--- config.mk ---
export PLATFORM = ihp-sg13g2
export DESIGN_NAME = ahbl_sram_master
export DESIGN_NICKNAME = d
export VERILOG_FILES = /design/src/rtl/ahbl_pkg.sv /design/src/rtl/ahbl_sram_master.sv
export SDC_FILE = /design/constraint.sdc
export NUM_CORES = 1
export LEC_CHECK = 0
export BUFFER_PORTS_ARGS = -buffer_cell sg13g2_buf_2
export CAP_MARGIN = 20
export CORE_ASPECT_RATIO = 1.1
export CORE_MARGIN = 20
export CORE_UTILIZATION = 45
export DETAILED_ROUTE_END_ITERATION = 12
export PLACE_DENSITY = 0.74
export SLEW_MARGIN = 10
export SYNTH_ARGS = -nofsm -noshare
export SYNTH_HDL_FRONTEND = slang
export SYNTH_SLANG_ARGS = --single-unit
--- constraint.sdc ---
create_clock -name HCLK -period 2.52 [get_ports HCLK]
set_input_delay 0.504 -clock HCLK [delete_from_list [all_inputs] [get_ports HCLK]]
set_output_delay 0.504 -clock HCLK [all_outputs]
set_load 0.005 [all_outputs]
--- src/rtl/ahbl_pkg.sv ---
// AHB-Lite encodings and master FSM states shared by the SRAM initiator.
// Also holds the 1 KB boundary helper used for NONSEQ restarts.
package ahbl_pkg;

    localparam logic [1:0] HTRANS_IDLE   = 2'b00;
    localparam logic [1:0] HTRANS_NONSEQ = 2'b10;
    localparam logic [1:0] HTRANS_SEQ    = 2'b11;

    localparam logic [2:0] HBURST_SINGLE = 3'b000;
    localparam logic [2:0] HBURST_INCR   = 3'b001;

    localparam logic [2:0] HSIZE_WORD    = 3'b010;

    localparam logic [1:0] HRESP_OKAY    = 2'b00;
    localparam logic [1:0] HRESP_ERROR   = 2'b01;

    typedef enum logic [2:0] {
        ST_IDLE  = 3'd0,
        ST_ADDR  = 3'd1,
        ST_BURST = 3'd2,
        ST_LAST  = 3'd3,
        ST_ERR   = 3'd4
    } state_t;

    // An address landing on a 1 KB page start must restart as NONSEQ.
    function automatic logic kb_edge(input logic [9:0] a);
        return (a == 10'd0);
    endfunction

endpackage

--- src/rtl/ahbl_sram_master.sv ---
// AHB-Lite initiator: turns one (addr, len, dir) command into a SINGLE/INCR
// word burst with wait-state, 1 KB boundary and two-cycle ERROR handling.
module ahbl_sram_master
    import ahbl_pkg::*;
#(
    parameter int AHB_AWIDTH = 32,
    parameter int AHB_DWIDTH = 32,
    parameter int LEN_W      = 8
) (
    input  logic                  HCLK,
    input  logic                  HRESETN,
    input  logic                  cmd_valid,
    output logic                  cmd_ready,
    input  logic                  cmd_write,
    input  logic [AHB_AWIDTH-1:0] cmd_addr,
    input  logic [LEN_W-1:0]      cmd_len,
    input  logic [AHB_DWIDTH-1:0] wr_data,
    output logic                  wr_pop,
    output logic [AHB_DWIDTH-1:0] rd_data,
    output logic                  rd_valid,
    output logic                  done,
    output logic                  err,
    output logic [AHB_AWIDTH-1:0] HADDR,
    output logic [1:0]            HTRANS,
    output logic                  HWRITE,
    output logic [2:0]            HSIZE,
    output logic [2:0]            HBURST,
    output logic [AHB_DWIDTH-1:0] HWDATA,
    input  logic [AHB_DWIDTH-1:0] HRDATA,
    input  logic                  HREADY,
    input  logic [1:0]            HRESP
);

    localparam logic [AHB_AWIDTH-1:0] STEP  = AHB_AWIDTH'(4);
    localparam logic [AHB_AWIDTH-1:0] ALIGN = ~AHB_AWIDTH'(3);
    localparam logic [LEN_W-1:0]      ONE   = LEN_W'(1);

    state_t state_q, state_d;

    logic [LEN_W-1:0]      rem_addr_q;
    logic [LEN_W-1:0]      rem_data_q;
    logic [AHB_AWIDTH-1:0] addr_q;
    logic                  dp_valid_q;
    logic                  write_q;
    logic [2:0]            burst_q;
    logic [2:0]            size_q;
    logic [AHB_DWIDTH-1:0] wdata_q;
    logic [AHB_DWIDTH-1:0] rdata_q;
    logic                  rvalid_q;
    logic                  done_q;
    logic                  err_q;

    logic load;
    logic addr_acc;
    logic dp_done;
    logic dp_err;
    logic fin_ok;
    logic fin_err;

    assign load     = (state_q == ST_IDLE) && cmd_valid && (cmd_len != '0);
    assign addr_acc = HREADY && ((state_q == ST_ADDR) || (state_q == ST_BURST));
    assign dp_done  = dp_valid_q && HREADY;
    // First cycle of a two-cycle ERROR: slave stalls while flagging it.
    assign dp_err   = dp_valid_q && !HREADY && (HRESP == HRESP_ERROR);

    always_ff @(posedge HCLK or negedge HRESETN) begin
        if (!HRESETN) begin
            state_q <= ST_IDLE;
            done_q  <= 1'b0;
            err_q   <= 1'b0;
        end else begin
            state_q <= state_d;
            done_q  <= fin_ok | fin_err;
            err_q   <= fin_err;
        end
    end

    always_comb begin
        state_d = state_q;
        fin_ok  = 1'b0;
        fin_err = 1'b0;
        unique case (state_q)
            ST_IDLE: begin
                if (cmd_valid) begin
                    if (cmd_len != '0) begin
                        state_d = ST_ADDR;
                    end else begin
                        fin_ok = 1'b1;
                    end
                end
            end
            ST_ADDR, ST_BURST: begin
                if (dp_err) begin
                    state_d = ST_ERR;
                end else if (addr_acc) begin
                    state_d = (rem_addr_q > ONE) ? ST_BURST : ST_LAST;
                end
            end
            ST_LAST: begin
                if (dp_err) begin
                    state_d = ST_ERR;
                end else if (dp_done && (rem_data_q == ONE)) begin
                    state_d = ST_IDLE;
                    fin_ok  = 1'b1;
                end
            end
            ST_ERR: begin
                if (HREADY) begin
                    state_d = ST_IDLE;
                    fin_err = 1'b1;
                end
            end
            default: state_d = ST_IDLE;
        endcase
    end

    always_comb begin
        cmd_ready = 1'b0;
        HTRANS    = HTRANS_IDLE;
        unique case (state_q)
            ST_IDLE:  cmd_ready = 1'b1;
            ST_ADDR:  HTRANS = HTRANS_NONSEQ;
            ST_BURST: HTRANS = kb_edge(addr_q[9:0]) ? HTRANS_NONSEQ
                                                    : HTRANS_SEQ;
            default:  HTRANS = HTRANS_IDLE;
        endcase
    end

    assign wr_pop = addr_acc && write_q;

    always_ff @(posedge HCLK or negedge HRESETN) begin
        if (!HRESETN) begin
            addr_q     <= '0;
            rem_addr_q <= '0;
            rem_data_q <= '0;
            write_q    <= 1'b0;
            burst_q    <= HBURST_SINGLE;
            size_q     <= 3'b000;
            wdata_q    <= '0;
            dp_valid_q <= 1'b0;
            rvalid_q   <= 1'b0;
            rdata_q    <= '0;
        end else begin
            rvalid_q <= 1'b0;
            if (load) begin
                addr_q     <= cmd_addr & ALIGN;
                rem_addr_q <= cmd_len;
                write_q    <= cmd_write;
                burst_q    <= (cmd_len == ONE) ? HBURST_SINGLE : HBURST_INCR;
                size_q     <= HSIZE_WORD;
            end else if (addr_acc) begin
                addr_q     <= addr_q + STEP;
                rem_addr_q <= rem_addr_q - ONE;
            end
            if (addr_acc && write_q) begin
                wdata_q <= wr_data;
            end
            if (load) begin
                rem_data_q <= cmd_len;
            end else if (dp_done) begin
                rem_data_q <= rem_data_q - ONE;
            end
            if (addr_acc) begin
                dp_valid_q <= 1'b1;
            end else if (HREADY) begin
                dp_valid_q <= 1'b0;
            end
            if (dp_done && !write_q && (HRESP == HRESP_OKAY)) begin
                rvalid_q <= 1'b1;
                rdata_q  <= HRDATA;
            end
        end
    end

    assign HADDR    = addr_q;
    assign HWRITE   = write_q;
    assign HSIZE    = size_q;
    assign HBURST   = burst_q;
    assign HWDATA   = wdata_q;
    assign rd_data  = rdata_q;
    assign rd_valid = rvalid_q;
    assign done     = done_q;
    assign err      = err_q;

endmodule

; ---- Word level (Yosys, flattened, before mapping)
; Cells that the tools add are included.
[word_totals]
ram_bits = 0
elab_cells = 81
mem_bits_ro = 0
mem_count = 0
output_inout_bits = 110
register_bits = 124
latch_bits = 0
input_bits = 111
[classes]
n_shift = 0
eq_ne = 12
mux = 29
order_cmp = 1
n_mul = 0
n_addsub = 3
div_mod_pow = 0
reduce_logical = 22
bitwise = 1
[op_table]
columns = operator, count
row1 = $mux 32, 2
row2 = $add 32x3->32 const B, 1
row3 = $mux 8, 4
row4 = $mux 3, 7
row5 = $eq 8x1->1 const B, 2
row6 = $sub 8x1->8 const B, 2
row7 = $mux 1, 13
row8 = $pmux 3 s4, 1
row9 = $logic_and 1x1->1, 10
row10 = $logic_not 10->1, 1
row11 = $gt 8x1->1 const B, 1
row12 = $reduce_bool 8->1, 1
row13 = $eq 3x2->1 const B, 2
row14 = $ne 3x3->1 const B, 2
row15 = $reduce_bool 2->1, 3
row16 = $reduce_and 5->1, 1
row17 = $ne 2x2->1 const B, 2
row18 = $pmux 2 s2, 1
row19 = $eq 3x1->1 const B, 1
row20 = $eq 3x3->1 const B, 1
row21 = $logic_not 3->1, 1
row22 = $eq 2x1->1 const B, 1
row23 = $logic_not 1->1, 2
row24 = $logic_not 2->1, 1
row25 = other kinds (5), 5

; ---- Depth between registers and ports, before layout
; Gate-level depths: netlist of run 1.
[depth]
depth_word = 6
ltp_mapped = 9
mapped_depth_nobuf = 5

; ---- Worst setup path after synthesis of run 1
; Ideal clock, no wire load.
[synth_path]
path_type = input to output
startpoint = input HREADY
endpoint = output wr_pop
t_required_ps = 2016
path_buffers = 3
setup_slack_ps = 721
t_arrival_ps = 1295
path_stages = 7
path_cell_list = buf_1 > nand2b_1 > nor2_1 > nand2_1 > buf_1 > buf_2 > inv_1
[synth_between]
elab_chain_len = 2
[synth_rtl]
columns = item, line_no
row1 = from (decl), ahbl_sram_master.sv:30  ; input logic HREADY,
row2 = $logic_and 1x1->1, ahbl_sram_master.sv:61  ; assign addr_acc = HREADY && ((state_q == ST_ADDR) || (state_q == ST_BURST));
row3 = $logic_and 1x1->1, ahbl_sram_master.sv:129  ; assign wr_pop = addr_acc && write_q;
row4 = to (decl), ahbl_sram_master.sv:18  ; output logic wr_pop,
; Every way passes these cells.

; ---- Worst setup path after layout of run 1
[layout_path]
startpoint = register state_q[1]
endpoint = output wr_pop
[layout_between]
elab_chain_len = 4
word_cells_on_any_way = 5
cone_classes = 2 x eq/ne / 3 x reduce/logical
[layout_rtl]
columns = item, line_no
row1 = from (decl), ahbl_sram_master.sv:38  ; state_t state_q, state_d;
row2 = from (signal assigned), ahbl_sram_master.sv:72  ; state_q <= state_d;
row3 = $eq 3x1->1 or $eq 3x2->1 (tied branches), ahbl_sram_master.sv:61
row4 = $logic_or 1x1->1 (*), ahbl_sram_master.sv:61
row5 = $logic_and 1x1->1 (*), ahbl_sram_master.sv:61
row6 = $logic_and 1x1->1 (*), ahbl_sram_master.sv:129
; Mark *: on every way between the ends. The rest lies on a longest branch, timed or not.

==> results.cfg, run 1 <==
[grt]
grt_pass1_wl_um = 38600
grt_pass1_vias = 5308
overflow = 0
grt_max_degree = 17
antenna_found_initial = 0
track_usage_pct = 9.36

[detailed_routing]
postRouteAntennaNets = 0
avgViaCountPerCell = 6.13
wl_per_cell_um = 31.6
vias = 5018
first_iter_violations = 348
first_pass_iters = 4
wl_um = 25900
drc_errors = 0

[logic_synthesis]
synth-seq-cells = 120
synth-main-ff-cell = dfrbpq_1
synth-seq-area-share_pct = 57.0
yosysWarningCount = 1
syn_inst = 533
yosysTopAreaCellShare_pct = 57.0
synth_area_um2 = 10300
synth_top_area_cell = dfrbpq_1
yosys.cell_types.count = 30
ys_top_cells_by_area = dfrbpq_1 (57%), mux2_1 (12%), o21ai_1 (3.3%)
avgSynthCellArea_um2 = 19.4

[sta]
slew_violations = 0
setup_viol = 0
finalCriticalPeriod_ps = 1910
min_period_over_period_pct = 75.7
clock.fmax_mhz = 524
relSlewSlack_pct = 76.2
fin_tns_setup_ps = 0
tightest_slew_ps = 596
finClkSkew_ps = 8.00
hold_ws_ps = 285
setup_ws_ps = 611
rsz0062_at_grt = no
hold_violations = 0
drv_fanout = 1

[power]
vdd_drop_max_uv = 7300
p_leak_uw = 0.643
powerDensity_nw_per_um2 = 649

[setup_path]
r2r_cells = 6
endpoint_kind = primary output
required_ps = 2020
rrSetupSlack_ps = 720
r2r_end = HADDR[16]$_DFFE_PN0P_
path_class = flip-flop to primary output
critPathLaunchType = flip-flop
cp.arrival_ps = 1400
cp_max_fo = 7
r2r-start = HADDR[3]$_DFFE_PN0P_

[clock_network]
hold_buffers = 0
clock-sinks = 120
clock_path_buffers = 3
root_buffer = buf_8
clk_latency_ps = 360
cts_tree = built
path_clk_slew_ps = 20
cts_resized = 0
cts_buffers = 49
htreeDepth = 5
cts_setup_buffers = 0

[cells_and_area]
layout_commonest_cell = buf_2
nets = 924
syn2layout_area_growth_pct = 34.4
mostFrequentLayoutCells = buf_2 (212), dfrbpq_1 (120), mux2_1 (68)
final_area_um2 = 13900
diodes = 0
fin_cells = 819
final_layout_size_suffix_gt1_share_pct = 32.1

[die]
die_x_um = 184
core_um2 = 22300
fp-row-count = 41
die_h_um = 199
tap-cell-count = 0
start_util_pct = 46.2
dieArea_um2 = 36700
io_pins = 221

[place]
place_area_um2 = 12300
port-buffer-count = 212
place_ws_ps = 651
hpwl_um = 20000
place_inst = 762
place_congestion = 0.576

[min_path]
holdCritPathClass = flip-flop to flip-flop
whs_endpoint = HSIZE[1]$_DFFE_PN0P_
hold_depth = 1
min_from = HSIZE[1]$_DFFE_PN0P_

[flow_run]
drv_cap = 0

[run_status]
status = complete, but fails checks
violations = fanout limit
-- cells by family after synthesis --
| family | share of synthesized area, % |
|---|---|
| and+or+nand+nor | 16.3 |
| DFF | 57.0 |
| AOI/OAI and AO/OA | 7.94 |
| muxes | 12.0 |
| buffers and inverters | 4.54 |
| xor gates and xnor gates | 2.25 |
| other | 0.0703 |
-- critical path, stage by stage, from the launching register on --
cell,delay (ps)
dfrbpq_1,250
xnor2_1,250
nor2_1,150
nand2_1,230
inv_1,70
buf_2,90
-- where the power goes --
part | internal (uW) | switching (uW) | total (uW)
combinational | 1100 | 999 | 2100
clock | 1890 | 752 | 2640
sequential | 3810 | 447 | 4250
total | 6800 | 2200 | 9000
-- flip-flops by register name, indices dropped and copies added, names as in the netlist, 3 cells and up --
register	cells
HWDATA	32
rd_data	32
HADDR	30
rem_addr_q	8
rem_data_q	8
state_q	3
-- per-layer routing --
metal,up-vias,wire length (um),track usage [%]
Metal1,2524,-,-
Metal2,2387,12900,22.6
Metal3,107,12400,15.5
Metal4,0,555,0.148
Metal5,-,0,0
-- how the worst max path moves through the flow --
stage / from / end / slack (ps) / depth (start not counted)
2_1_floorplan: HREADY / wr_pop / 720 / 7
3_3_place_gp: cmd_len[5] / HADDR[21]$_DFFE_PN0P_ / 660 / 8
3_5_place_dp: cmd_len[5] / HADDR[21]$_DFFE_PN0P_ / 650 / 8
4_1_cts: state_q[0]$_DFFE_PN0P_ / wr_pop / 550 / 5
5_1_grt: state_q[0]$_DFFE_PN0P_ / wr_pop / 390 / 5
6_report: state_q[1]$_DFFE_PN0P_ / wr_pop / 610 / 5
-- area by class of cell --
type	instances	area, um2
tie cells	6	43.5
multi-input cells	347	3970
inverters	26	142
fillers	1099	8450
repair buffers	263	2290
flip-flops and latches	120	5880
clock buffers	49	1500
clock inverters	8	43.5
-- cell usage after synthesis (3+ instances only) --
master / count
a21o_1: 6
a21oi_1: 18
a221oi_1: 5
a22oi_1: 15
and2_1: 6
and3_1: 7
and4_1: 4
buf_1: 23
buf_2: 15
dfrbpq_1: 120
inv_1: 26
mux2_1: 68
nand2_1: 39
nand2b_1: 11
nand3_1: 29
nand3b_1: 4
nand4_1: 11
nor2_1: 24
nor2b_1: 8
nor3_1: 12
nor4_1: 12
o21ai_1: 38
or2_1: 7
or4_1: 3
xnor2_1: 13
xor2_1: 3
-- through the flow --
step	power, uW	util (%)
after floorplan	5310	-
after CTS	9030	62.2
after global placement	6260	55.2
after global routing	9400	62.2
after detailed placement	6350	55.2
final	9000	62.2
Note: power is estimated with default switching activity, not from simulation.
==> run 2: changes to the inputs <==
==> constraint.sdc (replaced) <==
create_clock -name HCLK -period 1.91 [get_ports HCLK]
set_input_delay 0.382 -clock HCLK [delete_from_list [all_inputs] [get_ports HCLK]]
set_output_delay 0.382 -clock HCLK [all_outputs]
set_load 0.005 [all_outputs]
==> results.cfg, run 2 (synthesized netlist as in run 1, its figures left out) <==
[detailed_routing]
avgViaCountPerCell = 6.06
first_iter_violations = 313
first_pass_iters = 4
drc_errors = 0
postRouteAntennaNets = 0
wl_um = 25700
vias = 5030
wl_per_cell_um = 30.9

[sta]
drv_fanout = 1
finalCriticalPeriod_ps = 1730
hold_ws_ps = 186
tightest_slew_ps = 495
setup_viol = 0
finClkSkew_ps = 14.0
slew_violations = 0
rsz0062_at_grt = no
min_period_over_period_pct = 90.6
clock.fmax_mhz = 578
fin_tns_setup_ps = 0
hold_violations = 0
relSlewSlack_pct = 80.3

[power]
power_frac_seq_pct = 47.3
power_uw = 11900
internal-power_uw = 8990
switching_power_uw = 2890
share_comb_of_total_power_pct = 23.6
powerDensity_nw_per_um2 = 851
p_leak_uw = 0.642
vdd_drop_max_uv = 8390
p_sw_share_pct = 24.3
p_clk_share_pct = 29.2

[grt]
grt_pass1_vias = 5248
antenna_found_initial = 0
grt_max_degree = 17
overflow = 0
track_usage_pct = 9.20
grt_pass1_wl_um = 38100

[die]
core_um2 = 22300
die_x_um = 184
start_util_pct = 46.2
fp-row-count = 41
dieArea_um2 = 36700
io_pins = 221
die_h_um = 199
tap-cell-count = 0

[cells_and_area]
diodes = 0
layout_commonest_cell = buf_2
mostFrequentLayoutCells = buf_2 (219), dfrbpq_1 (120), mux2_1 (68)
fin_cells = 830
syn2layout_area_growth_pct = 35.3
nets = 935
final_layout_size_suffix_gt1_share_pct = 32.5

[setup_path]
cp.arrival_ps = 1350
critical_path.slowest_cell = dfrbpq_1
required_ps = 1530
path_class = flip-flop to primary output
cp_max_fo = 7
critPathLaunchType = flip-flop
r2r-start = HADDR[9]$_DFFE_PN0P_
crit_chain = xnor2_1 -> nor2_1 -> nand2_1 -> inv_1 -> buf_2
endpoint_kind = primary output
r2r_end = HADDR[19]$_DFFE_PN0P_
slowest_delay_ps = 250
rrSetupSlack_ps = 330
r2r_cells = 6

[place]
place_congestion = 0.585
hpwl_um = 20100
place_inst = 773
port-buffer-count = 212

[clock_network]
clock_path_buffers = 3
root_buffer = buf_8
clk_latency_ps = 370
cts_tree = built
htreeDepth = 5
cts_resized = 0
cts_buffers = 49
hold_buffers = 0
clock-sinks = 120
path_clk_slew_ps = 20
cts_setup_buffers = 0

[run_status]
status = complete, but fails checks
violations = fanout limit

[min_path]
whs_endpoint = HADDR[31]$_DFFE_PN0P_
holdCritPathClass = primary input to flip-flop
hold_depth = 3
min_from = cmd_addr[31]

[flow_run]
drv_cap = 0
[run 2: area by class of cell]
| cell class | count | area (um2) |
|---|---|---|
| clock buffers | 49 | 1500 |
| multi-input cells | 347 | 3970 |
| clock inverters | 8 | 43.5 |
| fillers | 1081 | 8350 |
| inverters | 26 | 142 |
| tie cells | 6 | 43.5 |
| flip-flops and latches | 120 | 5880 |
| repair buffers | 274 | 2390 |
[run 2: power groups by stage]
stage	clock network, uW	registers, uW	logic [uW]
2_1_floorplan	0	5480	1530
3_3_place_gp	0	5560	2730
3_5_place_dp	0	5620	2790
4_1_cts	3480	5610	2830
5_1_grt	3630	5710	3080
6_report	3470	5610	2800
[run 2: through the flow]
stage / instance area, um2 / utilization [%] / worst slack [ps]
4_1_cts: 14000 / 62.6 / 100
2_1_floorplan: 10400 / - / 355
3_3_place_gp: 12400 / 55.6 / 243
5_1_grt: 14000 / 62.6 / 11.0
3_5_place_dp: 12400 / 55.6 / 189
6_report: 14000 / 62.6 / 179
[run 2: worst max path at each step]
| stage | start | to | slack (ps) | depth (start not counted) |
|---|---|---|---|---|
| 5_1_grt | state_q[1]$_DFFE_PN0P_ | wr_pop | 10 | 5 |
| 6_report | state_q[0]$_DFFE_PN0P_ | wr_pop | 180 | 5 |
| 2_1_floorplan | HREADY | wr_pop | 360 | 7 |
| 4_1_cts | state_q[0]$_DFFE_PN0P_ | wr_pop | 100 | 5 |
| 3_3_place_gp | cmd_len[5] | rem_addr_q[3]$_DFFE_PN0P_ | 240 | 8 |
| 3_5_place_dp | cmd_len[5] | rem_addr_q[3]$_DFFE_PN0P_ | 190 | 8 |
[run 2: routing by layer]
metal   global-route usage, %  routed length [um]
Metal2                   22.2               12700
Metal4                 0.0247                 654
Metal3                   15.4               12300
Metal5                      0                   0
[run 2: worst max-delay path: cells and delay by family (launching register included)]
kind,cells,cell delay (ps)
buffers and inverters,2,170
xor gates and xnor gates,1,150
DFF,1,250
and+or+nand+nor,2,420
==> run 3: changes to the inputs <==
==> constraint.sdc (replaced) <==
create_clock -name HCLK -period 1.91 [get_ports HCLK]
set_input_delay 0.2865 -clock HCLK [delete_from_list [all_inputs] [get_ports HCLK]]
set_output_delay 0.2865 -clock HCLK [all_outputs]
set_load 0.005 [all_outputs]
==> results.cfg, run 3 (synthesized netlist as in run 1, its figures left out) <==
[cells_and_area]
fin_cells = 826
nets = 931
final_area_um2 = 13900
layout_commonest_cell = buf_2
mostFrequentLayoutCells = buf_2 (213), dfrbpq_1 (120), mux2_1 (68)
final_layout_size_suffix_gt1_share_pct = 32.1
syn2layout_area_growth_pct = 35.0
diodes = 0

[power]
powerDensity_nw_per_um2 = 856
vdd_drop_max_uv = 25600
p_leak_uw = 0.640

[clock_network]
cts_tree = built
root_buffer = buf_8
clock_path_buffers = 3
hold_buffers = 0
cts_setup_buffers = 0
path_clk_slew_ps = 20
htreeDepth = 5
cts_resized = 0
clock-sinks = 120
cts_buffers = 49
clk_latency_ps = 370

[setup_path]
rrSetupSlack_ps = 270
r2r_end = HADDR[28]$_DFFE_PN0P_
r2r-start = HADDR[3]$_DFFE_PN0P_
crit_start = state_q[2]$_DFFE_PN0P_
path_class = flip-flop to primary output
cp.arrival_ps = 1480
required_ps = 1620
critPathLaunchType = flip-flop
r2r_cells = 5
endpoint_kind = primary output
cp_max_fo = 7

[grt]
track_usage_pct = 9.46
antenna_found_initial = 0
grt_pass1_wl_um = 38900
overflow = 0
grt_max_degree = 17
grt_pass1_vias = 5245

[detailed_routing]
postRouteAntennaNets = 0
wl_per_cell_um = 31.9
drc_errors = 0
avgViaCountPerCell = 6.21
vias = 5132
wl_um = 26400
first_iter_violations = 346
first_pass_iters = 5

[place]
place_congestion = 0.577
place_ws_ps = 207
place_area_um2 = 12400
port-buffer-count = 212
place_inst = 769
hpwl_um = 20100

[sta]
clock.fmax_mhz = 567
rsz0062_at_grt = no
relSlewSlack_pct = 83.1
finalCriticalPeriod_ps = 1760
fin_tns_setup_ps = 0
tightest_slew_ps = 424
hold_violations = 0
setup_ws_ps = 146
drv_fanout = 1
slew_violations = 0
setup_viol = 0
finClkSkew_ps = 19.3
min_period_over_period_pct = 92.4

[min_path]
holdCritPathClass = primary input to flip-flop
hold_depth = 3
whs_endpoint = HADDR[31]$_DFFE_PN0P_
min_from = cmd_addr[31]

[flow_run]
drv_cap = 0

[run_status]
status = complete, but fails checks
violations = fanout limit

[die]
io_pins = 221
die_x_um = 184
start_util_pct = 46.2
dieArea_um2 = 36700
die_h_um = 199
tap-cell-count = 0
core_um2 = 22300
fp-row-count = 41
[run 3: cell types whose count changed in the layout (fill, tap and decap cells not counted), sizes merged]
cell,before,now
buf,323,319
[run 3: per-stage QoR]
stage          hold WS, ps  utilization, %  power (uW)
2_1_floorplan          271               -        7000
3_3_place_gp           279            55.5        8290
3_5_place_dp           277            55.5        8390
4_1_cts               75.8            62.4       11900
5_1_grt               57.3            62.4       12400
6_report              80.6            62.4       11900
[run 3: critical path: stages (launching register included)]
cell and delay, ps:
dfrbpq_1 190, nand2b_1 210, nor2_1 340, nand2_1 120
buf_4 120, inv_1 50, buf_2 80
[run 3: routing by layer]
layer	vias up	wire, um	track usage [%]
Metal1	2556	-	-
Metal2	2437	13300	23.7
Metal3	139	12400	15.0
Metal4	0	663	0.124
Metal5	-	0	0
[run 3: worst max path at each step]
stage | cells after the start | endpoint | slack [ps]
after global routing | 6 | wr_pop | 20
after global placement | 8 | rem_addr_q[3]$_DFFE_PN0P_ | 270
after detailed placement | 8 | HADDR[21]$_DFFE_PN0P_ | 210
final | 6 | wr_pop | 150
after floorplan | 7 | wr_pop | 550
after CTS | 6 | wr_pop | 150
[run 3: final cells by class]
cell class | instances | area (um2)
inverters | 26 | 142
clock buffers | 49 | 1500
multi-input cells | 347 | 3970
flip-flops and latches | 120 | 5880
clock inverters | 8 | 43.5
repair buffers | 270 | 2350
fillers | 1104 | 8390
tie cells | 6 | 43.5
[run 3: where the power goes]
part           switching (uW)  total [uW]  internal, uW
registers                 594        5620          5020
logic                    1350        2820          1480
clock network             991        3480          2490
total                    2930       11900          8990
